`src/rtl/program_counter_stack.sv`:
```
// Program counter with a LIFO hardware return stack for the fetch stage.
// Optional relative branch (rel/relOffset ports) is enabled by defining PC_REL_BRANCH_EN.
module program_counter_stack #(
  parameter int               WIDTH       = 12,
  parameter int               DEPTH       = 4,
  parameter logic [WIDTH-1:0] RESET_VALUE = '0
) (
  input  logic                       clk,
  input  logic                       reset,
  input  logic                       enabled,
  input  logic                       load,
  input  logic                       call,
  input  logic                       ret,
  input  logic [WIDTH-1:0]           loadData,
`ifdef PC_REL_BRANCH_EN
  input  logic                       rel,
  input  logic [WIDTH-1:0]           relOffset,
`endif
  output logic [WIDTH-1:0]           outValue,
  output logic [$clog2(DEPTH+1)-1:0] stackDepth,
  output logic                       stackFull,
  output logic                       stackEmpty,
  output logic                       stackErr,
  output logic                       wrapped
);

  localparam int DW    = $clog2(DEPTH+1);
  // Stack storage is sized to the full depth-counter range so the counter indexes it directly.
  localparam int SLOTS = 1 << DW;

  function automatic logic [WIDTH-1:0] pc_inc(input logic [WIDTH-1:0] pc);
    return pc + WIDTH'(1);
  endfunction

`ifdef PC_REL_BRANCH_EN
  function automatic logic [WIDTH-1:0] pc_rel(input logic [WIDTH-1:0] pc,
                                               input logic [WIDTH-1:0] off);
    logic signed [WIDTH-1:0] soff;
    logic signed [WIDTH-1:0] spc;
    soff = $signed(off);
    spc  = $signed(pc);
    return $unsigned(spc + soff);
  endfunction
`endif

  logic [WIDTH-1:0] pc_p0, pc_nxt;
  logic [DW-1:0]    depth_p0, depth_nxt, top_idx;
  logic             full_p0, empty_p0, err_p0, wrap_p0;
  logic             err_nxt, wrap_nxt, push;
  logic [WIDTH-1:0] stack_p0 [SLOTS];

  assign top_idx = depth_p0 - DW'(1);

  always_comb begin
    pc_nxt    = pc_p0;
    depth_nxt = depth_p0;
    err_nxt   = err_p0;
    wrap_nxt  = 1'b0;
    push      = 1'b0;
    if (load) begin
      pc_nxt = loadData;
    end else if (call) begin
      if (!full_p0) begin
        push      = 1'b1;
        depth_nxt = depth_p0 + DW'(1);
        pc_nxt    = loadData;
      end else begin
        err_nxt = 1'b1;
      end
    end else if (ret) begin
      if (!empty_p0) begin
        depth_nxt = top_idx;
        pc_nxt    = stack_p0[top_idx];
      end else begin
        err_nxt = 1'b1;
      end
`ifdef PC_REL_BRANCH_EN
    end else if (rel) begin
      pc_nxt = pc_rel(pc_p0, relOffset);
`endif
    end else if (enabled) begin
      pc_nxt   = pc_inc(pc_p0);
      wrap_nxt = &pc_p0;
    end
  end

  // Stage p0: architectural state and registered status flags
  always_ff @(posedge clk or posedge reset) begin
    if (reset) begin
      pc_p0    <= RESET_VALUE;
      depth_p0 <= '0;
      full_p0  <= 1'b0;
      empty_p0 <= 1'b1;
      err_p0   <= 1'b0;
      wrap_p0  <= 1'b0;
    end else begin
      pc_p0    <= pc_nxt;
      depth_p0 <= depth_nxt;
      full_p0  <= (depth_nxt == DW'(DEPTH));
      empty_p0 <= (depth_nxt == '0);
      err_p0   <= err_nxt;
      wrap_p0  <= wrap_nxt;
    end
  end

  // Return addresses are plain data: no reset, contents are don't-care while unused.
  always_ff @(posedge clk) begin
    if (push) stack_p0[depth_p0] <= pc_inc(pc_p0);
  end

  assign outValue   = pc_p0;
  assign stackDepth = depth_p0;
  assign stackFull  = full_p0;
  assign stackEmpty = empty_p0;
  assign stackErr   = err_p0;
  assign wrapped    = wrap_p0;

endmodule

```
`config.mk`:
```
export PLATFORM = asap7
export DESIGN_NAME = program_counter_stack
export DESIGN_NICKNAME = d
export VERILOG_FILES = /design/src/rtl/program_counter_stack.sv
export SDC_FILE = /design/constraint.sdc
export NUM_CORES = 1
export LEC_CHECK = 0
export BUFFER_PORTS_ARGS = -buffer_cell BUFx2_ASAP7_75t_R
export CAP_MARGIN = 20
export CORE_MARGIN = 1
export CORE_UTILIZATION = 65
export CORNER = TC
export CTS_BUF_LIST = BUFx4_ASAP7_75t_R BUFx8_ASAP7_75t_R BUFx16f_ASAP7_75t_R
export CTS_CLUSTER_SIZE = 28
export DETAILED_ROUTE_END_ITERATION = 12
export PLACE_DENSITY = 0.86
export SKIP_LAST_GASP = 1
export SLEW_MARGIN = 20
export SYNTH_ARGS = -nofsm -noshare
export SYNTH_HDL_FRONTEND = slang
export SYNTH_SLANG_ARGS = --single-unit
```
`constraint.sdc`:
```
# times in ps, capacitances in fF
create_clock -name clk -period 780 [get_ports clk]
set_clock_uncertainty 15 [all_clocks]
set_input_delay 195 -clock clk [delete_from_list [all_inputs] [get_ports clk]]
set_output_delay 195 -clock clk [all_outputs]
set_load 2 [all_outputs]
```
==> metrics.md, run 1 <==
| Metric | Value |
|---|---|
| Die height | `13.3 um` |
| Max_slew headroom | `0.271` |
| GRT Resource Usage Total | `0.123` |
| Final TNS setup | `0 ps` |
| Reg2reg start | `stackDepth[0]$_DFF_PP0_` |
| Crit path from | `stackDepth[2]$_DFF_PP0_` |
| Gate Count Post-Synth | `603` |
| Outcome | `complete, no violations` |
| Total power | `1.07 mW` |
| Total wire length | `1750 um` |
| Core region area | `124 um^2` |
| CP required | `570 ps` |
| Post-synthesis compound-gate area fraction | `0.261` |
| Async SR Flop Fraction | `0.165` |
| Clock Latency Late Sink | `107 ps` |
| DR pass1 iterations | `4` |
| Pin count of the biggest net entering global routing | `39` |
| Leakage Power | `73.7 nW` |
| I/O pins | `37` |
| Final Worst Setup Slack | `147 ps` |
| Setup Buffers After CTS | `0` |
| Total number of vias | `5735` |
| Setup violators final | `0` |
| Slew @ Worst Pin | `233 ps` |
| Fill count | `520` |
| CP Class | `register to output port` |
| Fin crit share | `0.811` |
| WP data arrival | `423 ps` |
| RSZ-0062 raised after global routing | `no` |
| Vias in the first global route | `5217` |
| GP Congestion | `0.545` |
| Reg clk slew, reported paths | `13 ps` |
| Ys Warns | `1` |
| Clock Path Buffers | `2` |
| Detailed-route DRC error count | `0` |
| Footprint of the multi-input gates | `42.3 um^2` |
| Max Cap Viol | `0` |
| Die area | `176 um^2` |
| WL/cell | `2.41 um` |
| Detail Route Antenna Nets | `0` |
| Number of inserted diodes | `0` |
| Register area | `35.2 um^2` |
| Die Width | `13.3 um` |
| Htree depth | `4` |
| Synth area leaders | `DFFHQNx1 (34%), OA21x2 (10%), NAND2x1 (9.0%), DFFASRHQNx1 (8.7%), AO21x1 (4.9%)` |
| Main combinational cell family by area after synthesis | `compound AO/OA/AOI/OAI gates` |
| Final min period | `633 ps` |
| CTS Sinks | `115` |
| Startpoint Class | `register` |
| Reg2reg end | `stack_p0[4][8]$_DFFE_PP_` |
| CTS tree | `done` |
| Root Buffer | `BUFx4` |
| Nets | `650` |
| Post-cts resize count | `0` |
| HPWL Detailed | `1140 um` |
| Initial DRC Count | `127` |
| P&R area growth vs syn | `11.8%` |
| Hold Buf Count CTS | `0` |
| Synth Register Bits | `115` |
| Overflow after GRT | `0` |
| CP max FO | `23` |
| Post-synthesis adder-cell area fraction | `0` |
| CP Capture Type | `output port` |
| Synth Flop Type | `DFFHQNx1` |
| VDD IR max | `0.00681 V` |
| Buffers on Ports | `36` |
| Share of layout cells above drive strength 1 | `0.347` |
| # rows | `41` |
| Post-Syn Area | `82.3 um^2` |
| Final Hold Viols | `0` |
| Post-synthesis sequential area ratio | `0.428` |
| Setup WS pre-CTS | `265 ps` |
| CTS Buf Count | `17` |
| Netlist cell types | `33` |
| Type of the most critical hold path | `register to register` |
| Worst Reg-to-Reg Cells | `7` |
| Simple-Gate Fraction of Synth Area | `0.226` |
| Worst setup path end | `stackDepth[2]` |
| Pwr/cell area | `11700 mW/mm^2` |
| Initial core utilization | `0.665` |
| Yosys top cell area share | `0.340` |
| Dominant cell type by area after synthesis | `DFFHQNx1` |
| Post-Syn Area per Cell | `0.137 um^2` |
| Vias/cell | `7.89` |
| F_max | `1580 MHz` |
| Worst R2R Setup Slack | `272 ps` |
| First-pass GRT wire length | `2740 um` |
| Final Slew Violations | `0` |
| XOR/XNOR Fraction of Synth Area | `0.0255` |
## registers in the layout, indices dropped and copies added (netlist names)
signal	cells
outValue	12
wrapped	1
stackErr	1
stack_p0	96
stackFull	1
stackEmpty	1
stackDepth	3
## critical path: stages (launching register included)
cell         delay [ps]
DFFASRHQNx1         133
INVx1               124
BUFx2                54
## cells in the mapped netlist (7+ instances only)
cell         number
AND2x2           26
AND3x1           16
AND4x1           10
AO21x1           46
AO221x1           7
AOI22x1           7
BUFx2            44
DFFASRHQNx1      19
DFFHQNx1         96
INVx1            31
NAND2x1          85
NOR2x1           28
OA21x2           83
OA222x2          10
OA22x2            9
OR2x2             8
OR3x1            31
XNOR2x2          11
## stage by stage
stage / util / std cells / hold slack (ps) / instance area [um^2]
final: 0.744 / 727 / 41.5 / 92.1
after global routing: 0.744 / 727 / 43.4 / 92.1
after CTS: 0.744 / 727 / 42.0 / 92.1
after detailed placement: 0.686 / 695 / 41.3 / 84.9
after global placement: 0.686 / 695 / 39.4 / 84.9
after floorplan: - / 621 / 36.3 / 83.1
## power breakdown
part | switching, mW | internal (mW)
clock | 0.0812 | 0.187
combinational | 0.196 | 0.215
sequential | 0.0697 | 0.324
total | 0.347 | 0.726
## layout make-up
cell class / count / area share
tap: 82 / 0.0260
sequential: 115 / 0.382
tie: 19 / 0.00903
clock inverter: 3 / 0.00206
timing repair buffer: 39 / 0.0314
clock buffer: 29 / 0.0757
inverter: 31 / 0.0147
multi-input combinational: 409 / 0.459
## cells by family (layout without fill, tap and decap cells)
| group | after synthesis | count (layout) |
|---|---|---|
| XOR/XNOR | 13 | 13 |
| buffers and inverters | 78 | 102 |
| AO/OA/AOI/OAI | 186 | 186 |
| AND/OR/NAND/NOR | 210 | 210 |
| flip-flops | 115 | 115 |
| other | 1 | 19 |
## layout by cell type, fill, tap and decap left out, types with 7 or more instances in the layout
master and count:
INVx1 31, OR3x1 31, BUFx4 8, AND3x1 16, XNOR2x2 11, BUFx2 36, DFFASRHQNx1 19, AO221x1 7
AND2x2 26, NOR2x1 28, OA21x2 83, OA222x2 10, AND4x1 10, DFFHQNx1 96, AO21x1 46, AOI22x1 7
OA22x2 9, TIEHIx1 19, NAND2x1 85, OR2x2 8, BUFx16f 17
## routing by layer
metal  wire (um)  vias to the layer above  GRT usage
M7             0                        -          0
M6             0                        0          0
M5            35                        0     0.0282
M4           217                       39     0.0295
M3           885                      451      0.258
M2           610                     3112      0.283
M1             -                     2133          -
## worst min-delay path by stage
| stage | slack (ps) | cells past startpoint | to | from |
|---|---|---|---|---|
| after floorplan | 36 | 1 | stack_p0[0][0]$_DFFE_PP_ | stack_p0[0][0]$_DFFE_PP_ |
| after detailed placement | 41 | 1 | stack_p0[0][0]$_DFFE_PP_ | stack_p0[0][0]$_DFFE_PP_ |
| after global placement | 39 | 1 | stack_p0[0][0]$_DFFE_PP_ | stack_p0[0][0]$_DFFE_PP_ |
| after global routing | 43 | 1 | stack_p0[0][0]$_DFFE_PP_ | stack_p0[0][0]$_DFFE_PP_ |
| after CTS | 42 | 1 | stack_p0[0][0]$_DFFE_PP_ | stack_p0[0][0]$_DFFE_PP_ |
| final | 41 | 1 | stack_p0[0][0]$_DFFE_PP_ | stack_p0[0][0]$_DFFE_PP_ |
Power figures use the tool's default switching activity.
==> run 2: changes to the inputs <==
--- a/config.mk
+++ b/config.mk
@@ -8,12 +8,12 @@
 export BUFFER_PORTS_ARGS = -buffer_cell BUFx2_ASAP7_75t_R
 export CAP_MARGIN = 20
 export CORE_MARGIN = 1
-export CORE_UTILIZATION = 65
+export CORE_UTILIZATION = 55
 export CORNER = TC
 export CTS_BUF_LIST = BUFx4_ASAP7_75t_R BUFx8_ASAP7_75t_R BUFx16f_ASAP7_75t_R
 export CTS_CLUSTER_SIZE = 28
 export DETAILED_ROUTE_END_ITERATION = 12
-export PLACE_DENSITY = 0.86
+export PLACE_DENSITY = 0.78
 export SKIP_LAST_GASP = 1
 export SLEW_MARGIN = 20
 export SYNTH_ARGS = -nofsm -noshare
==> constraint.sdc (replaced) <==
# times in ps, capacitances in fF
create_clock -name clk -period 570 [get_ports clk]
set_clock_uncertainty 15 [all_clocks]
set_input_delay 142.5 -clock clk [delete_from_list [all_inputs] [get_ports clk]]
set_output_delay 142.5 -clock clk [all_outputs]
set_load 2 [all_outputs]
==> run 2 against run 1 <==
  * First-iteration DRC count is 13% higher
  * Total power is 37% higher
  * Clock power is 37% higher
  * Non-clock buffer count is 6 higher
  * Routed wire length is 1.4% higher
  * Worst setup slack worse by 71 ps
  * Sequential cell count stayed put
  * Largest cell class unchanged
  * Highest routed layer unchanged
==> metrics.md, run 2 (same netlist as run 1, synthesis figures left out) <==
| Metric | Value |
|---|---|
| Outcome | `complete, no violations` |
| I/O pins | `37` |
| Commonest non-fill, non-tap cell in the layout | `DFFHQNx1` |
| DR pass1 iterations | `4` |
| Setup Buffers After CTS | `0` |
| Min-Delay Path Depth | `1` |
| CP Class | `register to output port` |
| # rows | `45` |
| Type of the most critical hold path | `register to register` |
| CP max stage delay | `99 ps` |
| Post-cts resize count | `0` |
| Placed insts | `709` |
| Vias in the first global route | `5167` |
| CP Capture Type | `output port` |
| VDD IR max | `0.00361 V` |
| WL/cell | `2.39 um` |
| GRT Resource Usage Total | `0.111` |
| Placed instance area | `85.7 um^2` |
| Final Slew Violations | `0` |
| Final TNS setup | `0 ps` |
| Number of inserted diodes | `0` |
| Share of layout cells above drive strength 1 | `0.353` |
| Reg clk slew, reported paths | `13 ps` |
| Slew @ Worst Pin | `226 ps` |
| Footprint of the multi-input gates | `42.3 um^2` |
| Hold Buf Count CTS | `0` |
| Leakage Power | `74.4 nW` |
| Worst Reg-to-Reg Cells | `5` |
| Overflow after GRT | `0` |
| Fill count | `735` |
| Initial core utilization | `0.555` |
| Worst path cell trace | `INVx1 -> BUFx3 -> BUFx2` |
| GP Congestion | `0.589` |
| Final design utilization | `0.626` |
| Final cell count without fillers | `741` |
| Core region area | `148 um^2` |
| HPWL Detailed | `1160 um` |
| Worst path slowest cell | `DFFASRHQNx1` |
| Die Width | `14.2 um` |
| Pin count of the biggest net entering global routing | `31` |
| Die height | `14.2 um` |
| Setup violators final | `0` |
| CP max FO | `30` |
| Clock Latency Late Sink | `110 ps` |
| Fin crit share | `0.867` |
| Total wire length | `1770 um` |
| Initial DRC Count | `144` |
| CTS Sinks | `115` |
| Final min period | `494 ps` |
| Root Buffer | `BUFx4` |
| Total number of vias | `5700` |
| Detail Route Antenna Nets | `0` |
| First-pass GRT wire length | `2740 um` |
| Buffers on Ports | `36` |
| Commonest non-fill, non-tap cells in the layout | `DFFHQNx1 (96), NAND2x1 (85), OA21x2 (83), AO21x1 (46), BUFx2 (36)` |
| CTS Buf Count | `17` |
| Startpoint Class | `register` |
| P&R area growth vs syn | `12.8%` |
| Max Cap Viol | `0` |
| Die area | `203 um^2` |
| Vias/cell | `7.69` |
| Max_slew headroom | `0.292` |
| CP required | `413 ps` |
| RSZ-0062 raised after global routing | `no` |
| Register area | `35.2 um^2` |
| Total power | `1.48 mW` |
| Nets | `656` |
| WP data arrival | `337 ps` |
| Reg with most FFs | `stack_p0` |
| F_max | `2020 MHz` |
| CTS tree | `done` |
| Final Hold Viols | `0` |
| Clock Path Buffers | `2` |
| Max FFs per register | `96` |
| Pwr/cell area | `15900 mW/mm^2` |
| Detailed-route DRC error count | `0` |
| Post-route design area | `92.8 um^2` |
| Htree depth | `4` |
run 2: stage by stage:
stage | setup WS, ps | hold WS [ps]
global placement | 131 | 37.6
floorplan | 205 | 36.3
global route | 64.1 | 42.0
finish | 75.9 | 39.9
CTS | 81.4 | 38.9
detailed placement | 127 | 38.0
run 2: worst paths after layout:
check | slack, ps | from | end
hold / removal | 40 | stack_p0[0][0]$_DFFE_PP_ | stack_p0[0][0]$_DFFE_PP_
hold reg to reg | 40 | stack_p0[0][0]$_DFFE_PP_ | stack_p0[0][0]$_DFFE_PP_
setup / recovery | 76 | stackDepth[0]$_DFF_PP0_ | stackDepth[0]
max in group asynchronous | 400 | reset | stackEmpty$_DFF_PP1_
setup reg to reg | 135 | stackDepth[1]$_DFF_PP0_ | stack_p0[7][11]$_DFFE_PP_
min in group asynchronous | 56 | reset | outValue[3]$_DFFE_PP0P_
run 2: layout make-up:
class                   count  share of cell area
inverters                  31              0.0146
tie cells                  19             0.00895
clock buffers              24              0.0719
well taps                  90              0.0283
clock inverters             8             0.00534
repair buffers             45              0.0367
flip-flops and latches    115               0.379
multi-input cells         409               0.455
run 2: power breakdown:
part	leakage, nW	switching (mW)	total (mW)	internal [mW]
Combinational	38.5	0.271	0.571	0.300
Sequential	25.1	0.0937	0.537	0.443
Clock	10.9	0.116	0.368	0.252
run 2: critical path, delay by kind of cell (launching register included):
kind,cells,cell delay (ps)
flops,1,99
buf+inv,3,123
run 2: metal layers:
metal	GRT usage	wire length [um]	vias up
M7	0	0	-
M6	0	0	0
M5	0.0273	33	0
M4	0.0310	183	32
M3	0.223	878	348
M2	0.260	678	3177
M1	-	-	2143
==> run 3: changes to the inputs <==
--- a/config.mk
+++ b/config.mk
@@ -13,7 +13,7 @@
 export CTS_BUF_LIST = BUFx4_ASAP7_75t_R BUFx8_ASAP7_75t_R BUFx16f_ASAP7_75t_R
 export CTS_CLUSTER_SIZE = 28
 export DETAILED_ROUTE_END_ITERATION = 12
-export PLACE_DENSITY = 0.78
+export PLACE_DENSITY = 0.88
 export SKIP_LAST_GASP = 1
 export SLEW_MARGIN = 20
 export SYNTH_ARGS = -nofsm -noshare
==> run 3 against run 2 <==
  * Combinational power increased by 1%
  * Via count increased by 1.4%
  * Sequential cell count unchanged
  * Critical path depth unchanged
  * Clock power decreased by 3%
  * Register-to-register slack improved by 13 ps
  * Die area unchanged
  * Sequential share of layout area increased by 0.20 points
  * Worst hold slack got worse by 1.1 ps
  * Maximum frequency decreased by 3.4%
  * Final cell count decreased by 0.40%
  * First-iteration DRC count increased by 27%
  * Critical path type unchanged
  * Largest power group unchanged
==> metrics.md, run 3 (same netlist as run 1, synthesis figures left out) <==
| Metric | Value |
|---|---|
| Outcome | `complete, no violations` |
| Clock Path Buffers | `2` |
| Register share of total power | `0.361` |
| DR pass1 iterations | `4` |
| Buffers on Ports | `36` |
| Setup Buffers After CTS | `0` |
| Commonest non-fill, non-tap cells in the layout | `DFFHQNx1 (96), NAND2x1 (85), OA21x2 (83), AO21x1 (46), BUFx2 (36)` |
| Worst Reg-to-Reg Cells | `5` |
| CP Class | `register to output port` |
| F_max | `1950 MHz` |
| GRT Resource Usage Total | `0.109` |
| Max FFs per register | `96` |
| Psw | `0.482 mW` |
| Vias/cell | `7.83` |
| CP max FO | `23` |
| I/O pins | `37` |
| Die height | `14.2 um` |
| Min-Delay Path Depth | `1` |
| Max Cap Viol | `0` |
| Total wire length | `1760 um` |
| Type of the most critical hold path | `register to register` |
| CTS Buf Count | `17` |
| Clock power share | `0.244` |
| Detail Route Antenna Nets | `0` |
| Die area | `203 um^2` |
| Hold Buf Count CTS | `0` |
| Final Hold Viols | `0` |
| Total power | `1.46 mW` |
| Setup violators final | `0` |
| CP required | `413 ps` |
| Logic gate share of total power | `0.395` |
| Fin crit share | `0.897` |
| Total number of vias | `5781` |
| Nets | `653` |
| CTS Sinks | `115` |
| Detailed-route DRC error count | `0` |
| Core region area | `148 um^2` |
| Reg clk slew, reported paths | `13 ps` |
| VDD IR max | `0.00457 V` |
| Post-cts resize count | `0` |
| WP data arrival | `354 ps` |
| Overflow after GRT | `0` |
| Vias in the first global route | `5332` |
| Leakage Power | `73.8 nW` |
| Final min period | `512 ps` |
| Int Power | `0.982 mW` |
| Number of inserted diodes | `0` |
| WL/cell | `2.38 um` |
| CTS tree | `done` |
| Final TNS setup | `0 ps` |
| Placed insts | `706` |
| Reg with most FFs | `stack_p0` |
| Initial DRC Count | `183` |
| Final Slew Violations | `0` |
| Slew @ Worst Pin | `231 ps` |
| Clock Latency Late Sink | `107 ps` |
| Pin count of the biggest net entering global routing | `38` |
| Commonest non-fill, non-tap cell in the layout | `DFFHQNx1` |
| RSZ-0062 raised after global routing | `no` |
| First-pass GRT wire length | `2710 um` |
| Final cell count without fillers | `738` |
| GP Congestion | `0.572` |
| Setup WS pre-CTS | `125 ps` |
| Root Buffer | `BUFx4` |
| Share of layout cells above drive strength 1 | `0.350` |
| Die Width | `14.2 um` |
| Max_slew headroom | `0.279` |
| P&R area growth vs syn | `12.2%` |
| Initial core utilization | `0.555` |
| # rows | `45` |
| Htree depth | `4` |
| Switching Share | `0.329` |
| Startpoint Class | `register` |
| HPWL Detailed | `1130 um` |
| Pwr/cell area | `15800 mW/mm^2` |
| Final Worst Setup Slack | `58.4 ps` |
| CP Capture Type | `output port` |
| Final design utilization | `0.623` |
-- run 3: per-stage QoR --
step	area, um^2	hold slack [ps]
2_1_floorplan	83.1	36.3
3_3_place_gp	85.4	37.6
3_5_place_dp	85.4	38.2
4_1_cts	92.3	39.0
5_1_grt	92.3	41.0
6_report	92.3	38.9
-- run 3: worst max-delay path: stages, from the launching register on --
cell	delay (ps)
DFFASRHQNx1	55
BUFx3	40
INVx1	98
BUFx2	49
-- run 3: final cells by class --
class | count | area (um^2)
clock buffers | 23 | 6.36
fillers | 635 | 55.9
tie cells | 19 | 0.831
inverters | 31 | 1.36
multi-input cells | 409 | 42.3
flip-flops and latches | 115 | 35.2
well taps | 90 | 2.62
repair buffers | 42 | 3.15
clock inverters | 9 | 0.583
-- run 3: power groups by stage --
stage               Combinational, mW  Sequential (mW)  Clock (mW)
floorplan                       0.510            0.520           0
global placement                0.561            0.532           0
detailed placement              0.567            0.534           0
CTS                             0.572            0.528       0.358
global route                    0.599            0.534       0.369
finish                          0.578            0.529       0.357
-- run 3: worst paths after layout --
kind / startpoint / endpoint / slack (ps)
max: stackDepth[2]$_DFF_PP0_ / stackDepth[2] / 58
max in group asynchronous: reset / stackEmpty$_DFF_PP1_ / 396
min in group asynchronous: reset / outValue[0]$_DFFE_PP0P_ / 60
min reg2reg: stack_p0[0][0]$_DFFE_PP_ / stack_p0[0][0]$_DFFE_PP_ / 39
min: stack_p0[0][0]$_DFFE_PP_ / stack_p0[0][0]$_DFFE_PP_ / 39
max reg2reg: stackDepth[2]$_DFF_PP0_ / stack_p0[2][1]$_DFFE_PP_ / 148
-- run 3: routing by layer --
metal | GRT usage | up-vias | wire length, um
M5 | 0.0235 | 2 | 30
M1 | - | 2138 | -
M3 | 0.215 | 459 | 862
M4 | 0.0507 | 44 | 271
M7 | 0 | - | 0
M2 | 0.247 | 3138 | 589
M6 | 0 | 0 | 1
